**config.mk**
```make
export PLATFORM = ihp-sg13g2
export DESIGN_NAME = ball_bounce_resolver
export DESIGN_NICKNAME = d
export VERILOG_FILES = /design/src/rtl/ball_bounce_resolver_pkg.sv /design/src/rtl/ball_hit_classifier.sv /design/src/rtl/ball_bounce_resolver.sv
export SDC_FILE = /design/constraint.sdc
export NUM_CORES = 1
export LEC_CHECK = 0
export ABC_AREA = 1
export BUFFER_PORTS_ARGS = -buffer_cell sg13g2_buf_4
export CAP_MARGIN = 20
export CORE_MARGIN = 25
export CORE_UTILIZATION = 38
export CTS_BUF_LIST = sg13g2_buf_4
export DETAILED_ROUTE_END_ITERATION = 10
export GPL_TIMING_DRIVEN = 0
export SYNTH_ARGS = -nofsm -noshare
export SYNTH_HDL_FRONTEND = slang
export SYNTH_SLANG_ARGS = --single-unit
```
**constraint.sdc**
```tcl
create_clock -name clk -period 1.6 [get_ports clk]
set_input_delay 0 -clock clk [delete_from_list [all_inputs] [get_ports clk]]
set_output_delay 0 -clock clk [all_outputs]
set_load 0.005 [all_outputs]
```
**src/rtl/ball_bounce_resolver_pkg.sv**
```systemverilog
// Shared types for the ball/brick/paddle game datapath.
//   coord_t     : 11-bit screen coordinate
//   state_t     : bounce resolver control states
//   hit_flags_t : per-pixel / per-frame side and source flags
//   BALL_SIZE_DEF, EDGE_DEF : defaults shared with the ball motion block
package ball_bounce_resolver_pkg;

  typedef logic [10:0] coord_t;

  typedef enum logic [1:0] {
    COLLECT  = 2'd0,
    EVAL     = 2'd1,
    COOLDOWN = 2'd2
  } state_t;

  typedef struct packed {
    logic top;
    logic bot;
    logic left;
    logic right;
    logic src1;
    logic src2;
    logic pad;
  } hit_flags_t;

  localparam int BALL_SIZE_DEF = 16;
  localparam int EDGE_DEF      = 4;

endpackage

```
**src/rtl/ball_hit_classifier.sv**
```systemverilog
// Combinational per-pixel collision classifier.
// Inputs : dx, dy       - pixel offset inside the ball sprite (unsigned, wraps)
//          ball_req     - ball pixel active
//          req1, req2   - brick group pixels active
//          pad_req      - paddle pixel active
//          moving_down  - ball Y velocity positive
// Outputs: hit          - pixel is a valid collision inside the ball box
//          flags        - side/source flags for this pixel (all 0 when !hit)
module ball_hit_classifier
  import ball_bounce_resolver_pkg::*;
#(
  parameter int BALL_SIZE = BALL_SIZE_DEF,
  parameter int EDGE      = EDGE_DEF
) (
  input  coord_t     dx,
  input  coord_t     dy,
  input  logic       ball_req,
  input  logic       req1,
  input  logic       req2,
  input  logic       pad_req,
  input  logic       moving_down,
  output logic       hit,
  output hit_flags_t flags
);

  localparam coord_t SIZE = coord_t'(BALL_SIZE);
  localparam coord_t LO   = coord_t'(EDGE);
  localparam coord_t HI   = coord_t'(BALL_SIZE - EDGE);

  logic pad_ok;
  logic in_box;

  // A paddle pixel only matters while the ball is descending onto it.
  assign pad_ok = pad_req & moving_down;
  assign in_box = (dx < SIZE) && (dy < SIZE);
  assign hit    = ball_req & (req1 | req2 | pad_ok) & in_box;

  always_comb begin
    flags = '0;
    if (hit) begin
      flags.top   = (dy < LO);
      flags.bot   = (dy >= HI);
      flags.left  = (dx < LO);
      flags.right = (dx >= HI);
      flags.src1  = req1;
      flags.src2  = req2;
      flags.pad   = pad_ok;
    end
  end

endmodule

```
**src/rtl/ball_bounce_resolver.sv**
```systemverilog
// Frame-based bounce resolver.
// Collects collision pixels over a frame, then at the next startOfFrame
// issues one registered set of bounce pulses (2 clocks after startOfFrame),
// optionally followed by a cooldown of COOLDOWN_FRAMES whole frames.
// Inputs : clk, reset (sync, active-high), startOfFrame, pixelX/Y,
//          ballTopLeftX/Y, paddleTopLeftX, ballMovingDown, drawing requests
// Outputs: bounceX, bounceY, paddleZone, paddleHit, brickHit1, brickHit2
module ball_bounce_resolver
  import ball_bounce_resolver_pkg::*;
#(
  parameter int BALL_SIZE       = BALL_SIZE_DEF,
  parameter int EDGE            = EDGE_DEF,
  parameter int PADDLE_W_LOG2   = 6,
  parameter int COOLDOWN_FRAMES = 2
) (
  input  logic        clk,
  input  logic        reset,
  input  logic        startOfFrame,
  input  logic [10:0] pixelX,
  input  logic [10:0] pixelY,
  input  logic [10:0] ballTopLeftX,
  input  logic [10:0] ballTopLeftY,
  input  logic [10:0] paddleTopLeftX,
  input  logic        ballMovingDown,
  input  logic        drawing_request_Ball,
  input  logic        drawing_request_1,
  input  logic        drawing_request_2,
  input  logic        PaddleDrawingRequest,
  output logic        bounceX,
  output logic        bounceY,
  output logic [2:0]  paddleZone,
  output logic        paddleHit,
  output logic        brickHit1,
  output logic        brickHit2
);

  localparam int ZSHIFT = PADDLE_W_LOG2 - 3;
  localparam int CNT_W  = (COOLDOWN_FRAMES > 0) ? $clog2(COOLDOWN_FRAMES + 1) : 1;

  // Zone = offset into the paddle in eighths, clamped to 0..7.
  function automatic logic [2:0] sat_zone(input coord_t px, input coord_t padx);
    logic signed [11:0] diff;
    logic [11:0]        mag;
    logic [11:0]        sh;
    diff = $signed({1'b0, px}) - $signed({1'b0, padx});
    mag  = diff;
    sh   = mag >> ZSHIFT;
    if (diff < 0)        return 3'd0;
    else if (sh > 12'd7) return 3'd7;
    else                 return sh[2:0];
  endfunction

  coord_t     dx, dy;
  logic       pix_hit;
  hit_flags_t pix;
  logic [2:0] pix_zone;

  assign dx       = pixelX - ballTopLeftX;
  assign dy       = pixelY - ballTopLeftY;
  assign pix_zone = sat_zone(pixelX, paddleTopLeftX);

  ball_hit_classifier #(
    .BALL_SIZE(BALL_SIZE),
    .EDGE     (EDGE)
  ) u_cls (
    .dx         (dx),
    .dy         (dy),
    .ball_req   (drawing_request_Ball),
    .req1       (drawing_request_1),
    .req2       (drawing_request_2),
    .pad_req    (PaddleDrawingRequest),
    .moving_down(ballMovingDown),
    .hit        (pix_hit),
    .flags      (pix)
  );

  state_t             state, state_n;
  hit_flags_t         live_p0, live_n;
  logic               zvld_p0, zvld_n;
  logic [2:0]         zone_p0, zone_n;
  hit_flags_t         snap_p1, snap_n;
  logic [2:0]         zsnap_p1, zsnap_n;
  logic [CNT_W-1:0]   cnt, cnt_n;
  logic               bx_n, by_n, ph_n, b1_n, b2_n;
  logic [2:0]         pz_n;

  hit_flags_t acc;
  logic       acc_zvld;
  logic [2:0] acc_zone;
  logic       brick, yaxis, xaxis, no_axis;

  // Sticky accumulation of this cycle's pixel into the live frame flags;
  // only the first qualifying paddle pixel of the frame sets the zone.
  always_comb begin
    acc      = live_p0 | pix;
    acc_zvld = zvld_p0 | pix.pad;
    acc_zone = (pix.pad && !zvld_p0) ? pix_zone : zone_p0;
  end

  assign brick   = snap_p1.src1 | snap_p1.src2;
  assign yaxis   = snap_p1.top ^ snap_p1.bot;
  assign xaxis   = snap_p1.left ^ snap_p1.right;
  assign no_axis = brick & ~snap_p1.pad & ~yaxis & ~xaxis;

  always_comb begin
    state_n  = state;
    live_n   = live_p0;
    zvld_n   = zvld_p0;
    zone_n   = zone_p0;
    snap_n   = snap_p1;
    zsnap_n  = zsnap_p1;
    cnt_n    = cnt;
    bx_n     = 1'b0;
    by_n     = 1'b0;
    ph_n     = 1'b0;
    pz_n     = 3'd0;
    b1_n     = 1'b0;
    b2_n     = 1'b0;
    case (state)
      COLLECT: begin
        if (startOfFrame) begin
          // Close the frame; the pixel on this cycle opens the new one.
          snap_n  = live_p0;
          zsnap_n = zone_p0;
          live_n  = pix;
          zvld_n  = pix.pad;
          zone_n  = pix.pad ? pix_zone : 3'd0;
          state_n = EVAL;
        end else begin
          live_n = acc;
          zvld_n = acc_zvld;
          zone_n = acc_zone;
        end
      end
      EVAL: begin
        live_n = acc;
        zvld_n = acc_zvld;
        zone_n = acc_zone;
        by_n   = snap_p1.pad | (brick & yaxis) | no_axis;
        bx_n   = (brick & ~snap_p1.pad & xaxis) | no_axis;
        ph_n   = snap_p1.pad;
        pz_n   = snap_p1.pad ? zsnap_p1 : 3'd0;
        b1_n   = snap_p1.src1;
        b2_n   = snap_p1.src2;
        if ((COOLDOWN_FRAMES > 0) && (by_n || bx_n)) begin
          state_n = COOLDOWN;
          cnt_n   = CNT_W'(COOLDOWN_FRAMES);
        end else begin
          state_n = COLLECT;
        end
      end
      COOLDOWN: begin
        live_n = '0;
        zvld_n = 1'b0;
        zone_n = 3'd0;
        if (startOfFrame) begin
          cnt_n = cnt - CNT_W'(1);
          if (cnt == CNT_W'(1)) begin
            state_n = COLLECT;
            live_n  = pix;
            zvld_n  = pix.pad;
            zone_n  = pix.pad ? pix_zone : 3'd0;
          end
        end
      end
      default: state_n = COLLECT;
    endcase
  end

  // p0: live frame flags | p1: end-of-frame snapshot | outputs: bounce pulses
  always_ff @(posedge clk) begin
    if (reset) begin
      state      <= COLLECT;
      live_p0    <= '0;
      zvld_p0    <= 1'b0;
      zone_p0    <= 3'd0;
      snap_p1    <= '0;
      zsnap_p1   <= 3'd0;
      cnt        <= '0;
      bounceX    <= 1'b0;
      bounceY    <= 1'b0;
      paddleHit  <= 1'b0;
      paddleZone <= 3'd0;
      brickHit1  <= 1'b0;
      brickHit2  <= 1'b0;
    end else begin
      state      <= state_n;
      live_p0    <= live_n;
      zvld_p0    <= zvld_n;
      zone_p0    <= zone_n;
      snap_p1    <= snap_n;
      zsnap_p1   <= zsnap_n;
      cnt        <= cnt_n;
      bounceX    <= bx_n;
      bounceY    <= by_n;
      paddleHit  <= ph_n;
      paddleZone <= pz_n;
      brickHit1  <= b1_n;
      brickHit2  <= b2_n;
    end
  end

endmodule
```
==> results of run 1 <==
-- cell type report --
type	count	area, um2	share of cell area [%]
Multi-Input combinational cell	360	3290	47.8
Sequential cell	33	1620	23.5
Timing Repair Buffer	81	1120	16.3
Inverter	69	377	5.48
Tie cell	33	240	3.48
Clock buffer	9	131	1.90
Buffer	10	72.6	1.05
Clock inverter	7	38.1	0.553
-- final timing paths --
check	to	depth (start not counted)	startpoint
worst max-delay path	zvld_p0	19	ballTopLeftY[2]
worst min-delay path	live_p0[2]	4	drawing_request_1
worst max register to register	zvld_p0	9	state[1]
worst min register to register	paddleZone[0]	2	zsnap_p1[0]
-- sequential cells by signal (all words and copies together), names as in the netlist --
name        cells
zvld_p0         1
zone_p0         3
brickHit1       1
brickHit2       1
cnt             2
zsnap_p1        3
paddleZone      3
snap_p1         7
bounceY         1
state           2
paddleHit       1
bounceX         1
live_p0         7
-- cells in the final DEF (no fill, tap or decap) --
master         synthesis  final
buf_4                  0     74
xnor2_1               24     24
nor3_2                 1      1
a21oi_2                0      2
nand2b_1              19     19
a22oi_1                8      8
buf_1                 10     23
a21oi_1               38     36
inv_1                 68     75
nor2_2                 4      7
and2_1                 3      3
nand2_1              114    100
nor3_1                 3      3
xor2_1                 8      8
dfrbpq_1              33     33
nand2_2               15     29
o21ai_1               23     23
nand3_1               28     28
nand4_1                3      3
nor2_1                55     52
inv_2                  1      1
tiehi                  1     33
buf_16                 0      1
dlygate4sd3_1          0      1
and3_1                 1      1
nand3b_1               4      4
nor2b_2                0      1
nor2b_1                8      7
buf_8                  0      1
nor4_1                 1      1
-- kinds of logic after synthesis --
family / Yosys count / share of synthesized area (%)
xor gates and xnor gates: 32 / 8.78
and+or+nand+nor: 259 / 39.9
DFF: 33 / 30.6
other: 1 / 0.137
AOI/OAI and AO/OA: 69 / 12.1
buffers and inverters: 79 / 8.51
-- through the flow --
| stage | utilization [%] | worst slack, ps | instances |
|---|---|---|---|
| global placement | 48.9 | -167 | 572 |
| global route | 51.9 | -172 | 602 |
| floorplan | - | 123 | 505 |
| finish | 51.9 | 30.9 | 602 |
| CTS | 50.6 | 14.7 | 594 |
| detailed placement | 49.2 | -222 | 577 |
-- per-layer routing --
metal	up-vias	routed length (um)
Metal5	-	14
Metal2	1247	6280
Metal1	1727	-
Metal3	29	4450
Metal4	2	172
-- report_power, final --
part	internal (mW)	total [mW]	switching, mW
clock	0.219	0.431	0.211
sequential	1.15	1.16	0.00998
combinational	0.232	0.497	0.265
-- worst max-delay path: cells and delay by family --
| family | cells | cell delay [ps] |
|---|---|---|
| AO/OA/AOI/OAI | 2 | 180 |
| XOR/XNOR | 1 | 100 |
| buffers and inverters | 2 | 180 |
| AND/OR/NAND/NOR | 14 | 1230 |
-- timing repair --
action                     CTS  global route
hold endpoints to repair     1             0
resized for setup            0            23
setup buffers                0             8
hold buffers                 1             0
setup endpoints to repair    0            10
==> results.md, run 1 <==
- Final Hold Vio Count: 0
- Pin count of the biggest net entering global routing: 9
- Gr busiest metal: Metal2
- Drt first pass iters: 4
- Fraction of layout cells with a size suffix above 1: 19.4%
- Metal4 Use GR: 0.0792%
- Fin Setup TNS: 0 ps
- CP max FO: 6
- Clock edge transition at the registers on the reported setup and hold paths: 40 ps
- Synth unique cells: 24
- Initial Utilization: 39.8%
- Ys Warns: 1
- DP Area: 0.00653 mm2
- Diode count: 0
- Slew HR: 87.6%
- Metal2 Use GR: 14.0%
- Gpl congestion: 0.517
- Filler cells: 837
- Largest area contributor in the netlist: dfrbpq_1
- First DRT Iteration DRCs: 119
- Status: finished, final reports clean
- Max Cap Viol: 0
- Die footprint: 0.0282 mm2
- Top-count cell post-synth: nand2_1
- Root Buffer: buf_4
- Die height: 168 um
- Drt drc: 0
- Slew Viols, Final: 0
- Max-fanout violation count: 0
- Synth-to-layout area growth: 30.3%
- # setup viols final: 0
- # port buffers: 67
- Vias in the first global route: 3112
- Syn Area/Cell: 11.2 um2
- First-pass GRT wire length: 18.0 mm
- Fmax: 0.637 GHz
- Pwr dens: 303 mW/mm2
- Top cell by count, worst path: nand3_1
- Layout Skew: 5.00 ps
- CP Launch Type: input pin
- Top Ports: 71
- Total power: 2.09 mW
- RSZ-0062 raised after global routing: true
- Via count: 3005
- Min-delay worst type: in2reg
- Worst setup EP type: flip-flop
- Final ANT Viol Nets: 0
- Post-synthesis sequential area ratio: 30.6%
- Clock Path Buffers: 2
- Vias per Instance: 4.99
- H-tree levels: 3
- Hold WS: 83.9 ps
- Pleak: 429 nW
- Clock Latency Late Sink: 220 ps
- Post-synth top cells: nand2_1, inv_1, nor2_1
- Total GRT Usage: 5.40%
- Critical Path, Cell by Cell: buf_4 > xnor2_1 > nand3_1 > nand2_2 > nand2_2 > nand3_1 > nand3_1 > nand2_2 > nand3_1 > nand2_1 > nand3_1 > nand2_2 > nand3_1 > buf_1 > nor3_2 > a21oi_1 > nand2_1 > nand2_2 > a21oi_2
- # Taps: 0
- Peak VDD IR: 3.86 mV
- Synth top area share: 30.6%
- Synthesized area: 0.00529 mm2
- Final Cycle Share: 98.1%
- Crit path time final: 1570 ps
- Flops & latches, synth: 33
- Nets: 660
- Largest stage delay, worst path: 180 ps
- R2r setup slk: 120 ps
- Final WL: 10.9 mm
- Placed wire-length estimate: 9.32 mm
- Core area: 0.0133 mm2
- Initial antenna violation count: 0
- Slowest CP cell: nor3_2
- Crit Path Class: in2reg
- Metal3 GRT Util: 8.14%
- Req. time, crit path: 1700 ps
- Routed WL per cell: 18.1 um
- Arr. time, crit path: 1670 ps
- Post-synthesis cell count: 473
- Total CTS buffers: 9
- Row cnt: 30
- Main area contributors after synthesis: dfrbpq_1, nand2_1, nor2_1, inv_1, xnor2_1
- TritonCTS clock tree: done
- Worst Max-Slew Pin Slew: 310 ps
- Clk sinks: 33
- Final instance area: 0.00689 mm2
- Synth Flop Type: dfrbpq_1
- Die W: 168 um
- GRT Residual Overflow: 0
Note: power is estimated with default switching activity, not from simulation.
==> run 2, diff against run 1 <==
- SETUP_SLACK_MARGIN: default -> 0.5
==> run 2 against run 1 <==
- the flow now finishes with violations (setup timing)
- global-route usage grew 0.53 points
- critical path depth grew 7
- maximum frequency shrank 10%
- cell area grew 8.5%
- largest cell class unchanged
- core utilization grew 4.4 points
- largest power group unchanged
- clock-buffer cell count is the same
==> results.md, run 2 (synthesized netlist as in run 1, its figures left out) <==
- Routed WL per cell: 18.6 um
- Via count: 3224
- Fin Setup TNS: -281 ps
- Clock Path Buffers: 2
- Final Worst Setup Slack: -150 ps
- Final WL: 12.1 mm
- Filler cells: 779
- H-tree levels: 3
- Failing checks: setup timing
- Root Buffer: buf_4
- Crit path capture: live_p0[3]
- Layout Skew: 5.21 ps
- Largest regs: live_p0 (7), snap_p1 (7)
- Slew Viols, Final: 0
- Initial antenna violation count: 0
- Final Hold Vio Count: 0
- Most frequent cells in the layout: nand2_1, buf_4, inv_1, buf_1, nor2_1
- RR Endpoint: zone_p0[2]
- RSZ-0062 raised after global routing: true
- Reg2Reg Depth: 9
- Die W: 168 um
- Status: finished with violations
- Hold Crit Start: reset
- Clock edge transition at the registers on the reported setup and hold paths: 40 ps
- Final core occ: 56.3%
- Critical Path Start: ballTopLeftX[2]
- TritonCTS clock tree: done
- Initial Utilization: 39.8%
- Clk sinks: 33
- Vias per Instance: 4.93
- Die height: 168 um
- Drt first pass iters: 4
- # port buffers: 67
- Total GRT Usage: 5.92%
- Peak VDD IR: 4.21 mV
- # setup viols final: 2
- Fraction of layout cells with a size suffix above 1: 24.3%
- Core area: 0.0133 mm2
- Die footprint: 0.0282 mm2
- Placed wire-length estimate: 9.45 mm
- Worst Max-Slew Pin Slew: 323 ps
- GRT Residual Overflow: 0
- R2r setup slk: 230 ps
- Arr. time, crit path: 1850 ps
- Top Ports: 71
- Synth-to-layout area growth: 41.4%
- Pin count of the biggest net entering global routing: 9
- Worst setup EP type: flip-flop
- Crit Path Class: in2reg
- # Taps: 0
- Clock Latency Late Sink: 220 ps
- CP Launch Type: input pin
- Pwr dens: 289 mW/mm2
- Vias in the first global route: 3326
- Req. time, crit path: 1700 ps
- Reg2reg start: state[1]
- Final Cycle Share: 109%
- Crit path time final: 1750 ps
- Commonest non-fill, non-tap cell in the layout: nand2_1
- Max-fanout violation count: 0
- Gpl congestion: 0.517
- Fmax: 0.571 GHz
- Slew HR: 87.1%
- Diode count: 0
- Min-delay worst type: in2reg
- First DRT Iteration DRCs: 216
- Drt drc: 0
- Total CTS buffers: 9
- Nets: 712
- CP max FO: 2
- Pleak: 405 nW
- First-pass GRT wire length: 19.6 mm
- Row cnt: 30
- Final ANT Viol Nets: 0
- Total power: 2.16 mW
- Max Cap Viol: 0
- Post-CTS Hold Fix Bufs: 0
## run 2: worst min path at each step
| stage | to | slack (ps) | depth (start not counted) |
|---|---|---|---|
| finish | live_p0[1] | 10 | 2 |
| floorplan | bounceX | 160 | 0 |
| global placement | brickHit1 | 220 | 1 |
| CTS | live_p0[1] | 1 | 2 |
| global route | live_p0[6] | 10 | 2 |
| detailed placement | brickHit1 | 220 | 1 |
## run 2: worst max-delay path, cell delays in order
cell     delay (ps)
buf_16           60
xnor2_1         120
buf_1           110
buf_1            70
buf_1            60
buf_1            60
buf_1            70
buf_1            70
buf_1            70
buf_1            70
buf_1            70
buf_1            80
buf_1            70
buf_1            60
buf_1            60
buf_1            70
buf_1            70
buf_1            80
buf_2            80
a21oi_2          30
nor2b_2          60
nor2b_2         120
nand2_2          70
nand2_1          60
nand2_2          50
a21oi_2          60
## run 2: per-layer routing
metal	share of wire, %	vias to the layer above	global-route usage [%]	wire [um]
Metal1	-	1823	-	-
Metal2	59	1322	16.1	7110
Metal3	38	79	8.40	4580
Metal4	3.8	0	0.127	460
Metal5	0	-	0	0
## run 2: metrics by stage
stage	hold slack, ps	area [um2]	std cells	setup slack, ps
2_1_floorplan	155	5550	505	141
3_3_place_gp	223	6520	572	-152
4_1_cts	1.47	7250	648	129
6_report	11.8	7480	654	-150
5_1_grt	12.5	7480	654	-264
3_5_place_dp	223	6560	577	-181
## run 2: final cells by class
cell class / instances / area [um2] / share of cell area (%)
Multi-Input combinational cell: 360 / 3400 / 45.5
Sequential cell: 33 / 1620 / 21.6
Timing Repair Buffer: 133 / 1570 / 21.0
Inverter: 69 / 394 / 5.27
Tie cell: 33 / 240 / 3.20
Clock buffer: 9 / 131 / 1.75
Buffer: 10 / 79.8 / 1.07
Clock inverter: 7 / 38.1 / 0.510
## run 2: timing repair
action | in CTS | in global routing
setup endpoints to repair | 22 | 23
pin swaps | 15 | 19
resized for setup | 22 | 41
setup buffers | 55 | 6
## run 2: power by group
part | internal [mW] | switching [mW]
sequential | 1.15 | 0.0106
combinational | 0.281 | 0.300
clock | 0.219 | 0.201
==> run 3, diff against run 2 <==
- PLACE_DENSITY: default -> 0.62
- RECOVER_POWER: default -> 100
- SLEW_MARGIN: default -> 25
==> run 3 against run 2 <==
- the flow now finishes without violations
- die area did not move
- non-clock buffer count fell by 31
- power fell by 2.1%
- wire length fell by 6.9%
- critical path depth fell by 2
- highest routed layer unchanged
- maximum frequency rose by 12%
- clock power rose by 2%
- worst hold slack improved by 56 ps
- sequential share of layout area rose by 0.98 points
==> results.md, run 3 (synthesized netlist as in run 1, its figures left out) <==
- Drt drc: 0
- Vias per Instance: 4.91
- Req. time, crit path: 1700 ps
- Pin count of the biggest net entering global routing: 9
- DP Area: 0.00656 mm2
- Min-delay worst type: in2reg
- Final Worst Setup Slack: 32.9 ps
- Hold Crit Start: drawing_request_1
- Fmax: 0.638 GHz
- Fraction of layout cells with a size suffix above 1: 20.9%
- Placed insts: 577
- Commonest non-fill, non-tap cell in the layout: nand2_1
- CP top delay family: simple AND/OR/NAND/NOR gates
- Total GRT Usage: 5.60%
- R2r setup slk: 160 ps
- Switching Share: 23.5%
- Routed WL per cell: 18.2 um
- Final core occ: 53.9%
- CP max FO: 3
- Post-route insts no fill: 623
- RSZ-0062 raised after global routing: true
- First DRT Iteration DRCs: 124
- Clk sinks: 33
- H-tree levels: 3
- Crit path time final: 1570 ps
- TritonCTS clock tree: done
- Max-fanout violation count: 0
- # port buffers: 67
- Worst Hold Depth: 4
- Gpl congestion: 0.515
- Initial Utilization: 39.8%
- Die W: 168 um
- Critical Path Start: ballTopLeftX[0]
- Final ANT Viol Nets: 0
- Top Ports: 71
- Clock edge transition at the registers on the reported setup and hold paths: 40 ps
- Clock Latency Late Sink: 220 ps
- Comb pwr share: 25.0%
- # setup viols final: 0
- Row cnt: 30
- Post-Place Setup Slack: -178 ps
- # Taps: 0
- Final Cycle Share: 97.9%
- Diode count: 0
- Largest regs: live_p0 (7), snap_p1 (7)
- CP Launch Type: input pin
- Placed wire-length estimate: 9.31 mm
- Slew Viols, Final: 0
- Final Hold Vio Count: 0
- Final WL: 11.3 mm
- Clock Path Buffers: 2
- Largest stage delay, worst path: 150 ps
- Final instance area: 0.00715 mm2
- Sw power: 0.496 mW
- Die footprint: 0.0282 mm2
- Worst Max-Slew Pin Slew: 322 ps
- Worst setup EP type: flip-flop
- Via count: 3059
- Buf+Inv Stages, Crit Path: 4
- Die height: 168 um
- Root Buffer: buf_4
- Reg2reg start: state[1]
- Most frequent cells in the layout: nand2_1, inv_1, buf_4, nor2_1, buf_1
- First-pass GRT wire length: 18.4 mm
- Critical Path, Cell by Cell: buf_4 > inv_1 > nor2_2 > nand2_2 > nand3_1 > nand2_2 > nand2_2 > nand3_1 > buf_1 > nand2_1 > nand2_2 > nand2_2 > nand2_2 > nor2_1 > nand2_1 > nor2_1 > nand3b_1 > nor2b_1 > nand3_1 > inv_2 > nand2_2 > nand2_1 > nand2_1 > a21oi_1
- Seq pwr share: 54.8%
- Slew HR: 87.2%
- Internal: 1.62 mW
- Top cell by count, worst path: nand2_2
- Reg2Reg Depth: 9
- Clock Power Share: 20.2%
- RR Endpoint: zone_p0[2]
- Layout Skew: 5.30 ps
- Nets: 681
- Arr. time, crit path: 1670 ps
- Total CTS buffers: 9
- Synth-to-layout area growth: 35.2%
- Crit Path Class: in2reg
- Drt first pass iters: 4
- Pwr dens: 296 mW/mm2
- Max Cap Viol: 0
- Status: finished, final reports clean
- Peak VDD IR: 5.27 mV
- Pleak: 413 nW
- WHS Endpoint: live_p0[2]
- Slowest CP cell: nand3_1
- GRT Residual Overflow: 0
- Initial antenna violation count: 0
- Vias in the first global route: 3141
- Core area: 0.0133 mm2
- Fin Setup TNS: 0 ps
-- run 3: cell types whose count changed in the layout (fill, tap and decap cells not counted), sizes merged --
cell         before  now
buf             152  111
dlygate4sd2       0    8
dlygate4sd3       0    2
-- run 3: worst max path at each step --
stage	slack (ps)	cells after the start	end
finish	30	24	live_p0[5]
global route	-140	20	zone_p0[0]
CTS	120	20	live_p0[5]
detailed placement	-180	22	zone_p0[0]
global placement	-160	20	zone_p0[0]
floorplan	140	21	zone_p0[0]
-- run 3: per-stage QoR --
stage	hold slack (ps)	power, mW
detailed placement	223	1.65
finish	67.6	2.12
global route	57.0	2.24
floorplan	155	1.48
CTS	47.9	2.12
global placement	224	1.64
-- run 3: power groups by stage --
stage,registers [mW],logic (mW),clock network (mW)
after global placement,1.17,0.466,0
after detailed placement,1.17,0.477,0
after floorplan,1.17,0.312,0
after CTS,1.16,0.514,0.446
final,1.16,0.528,0.428
after global routing,1.16,0.597,0.481
-- run 3: layout make-up --
cell class / instances / area (um2)
multi-input combinational: 360 / 3330
fill: 818 / 6130
clock inverter: 7 / 38.1
timing repair buffer: 102 / 1330
clock buffer: 9 / 131
sequential: 33 / 1620
inverter: 69 / 388
tie: 33 / 240
buffer: 10 / 72.6
-- run 3: worst register-to-register path: stages, from the launching register on --
cell	delay, ps
dfrbpq_1	170
buf_1	150
nand2_1	100
nor2_1	140
nand3b_1	200
a21oi_2	240
nand3_1	130
nor2b_1	70
nor2_1	40
a21oi_1	80
-- run 3: metal layers --
layer | GRT usage [%] | routed length (um) | up-vias
Metal3 | 8.03 | 4420 | 19
Metal5 | 0 | 0 | -
Metal1 | - | - | 1772
Metal2 | 15.2 | 6810 | 1268
Metal4 | 0 | 92 | 0
-- run 3: repair_timing --
action                                 CTS  global route
setup endpoints to repair               23            24
pin swaps                               22            15
hold buffers                             2             0
setup buffers                           22             6
endpoints found under the hold margin    4             0
gates resized for setup                 20            23
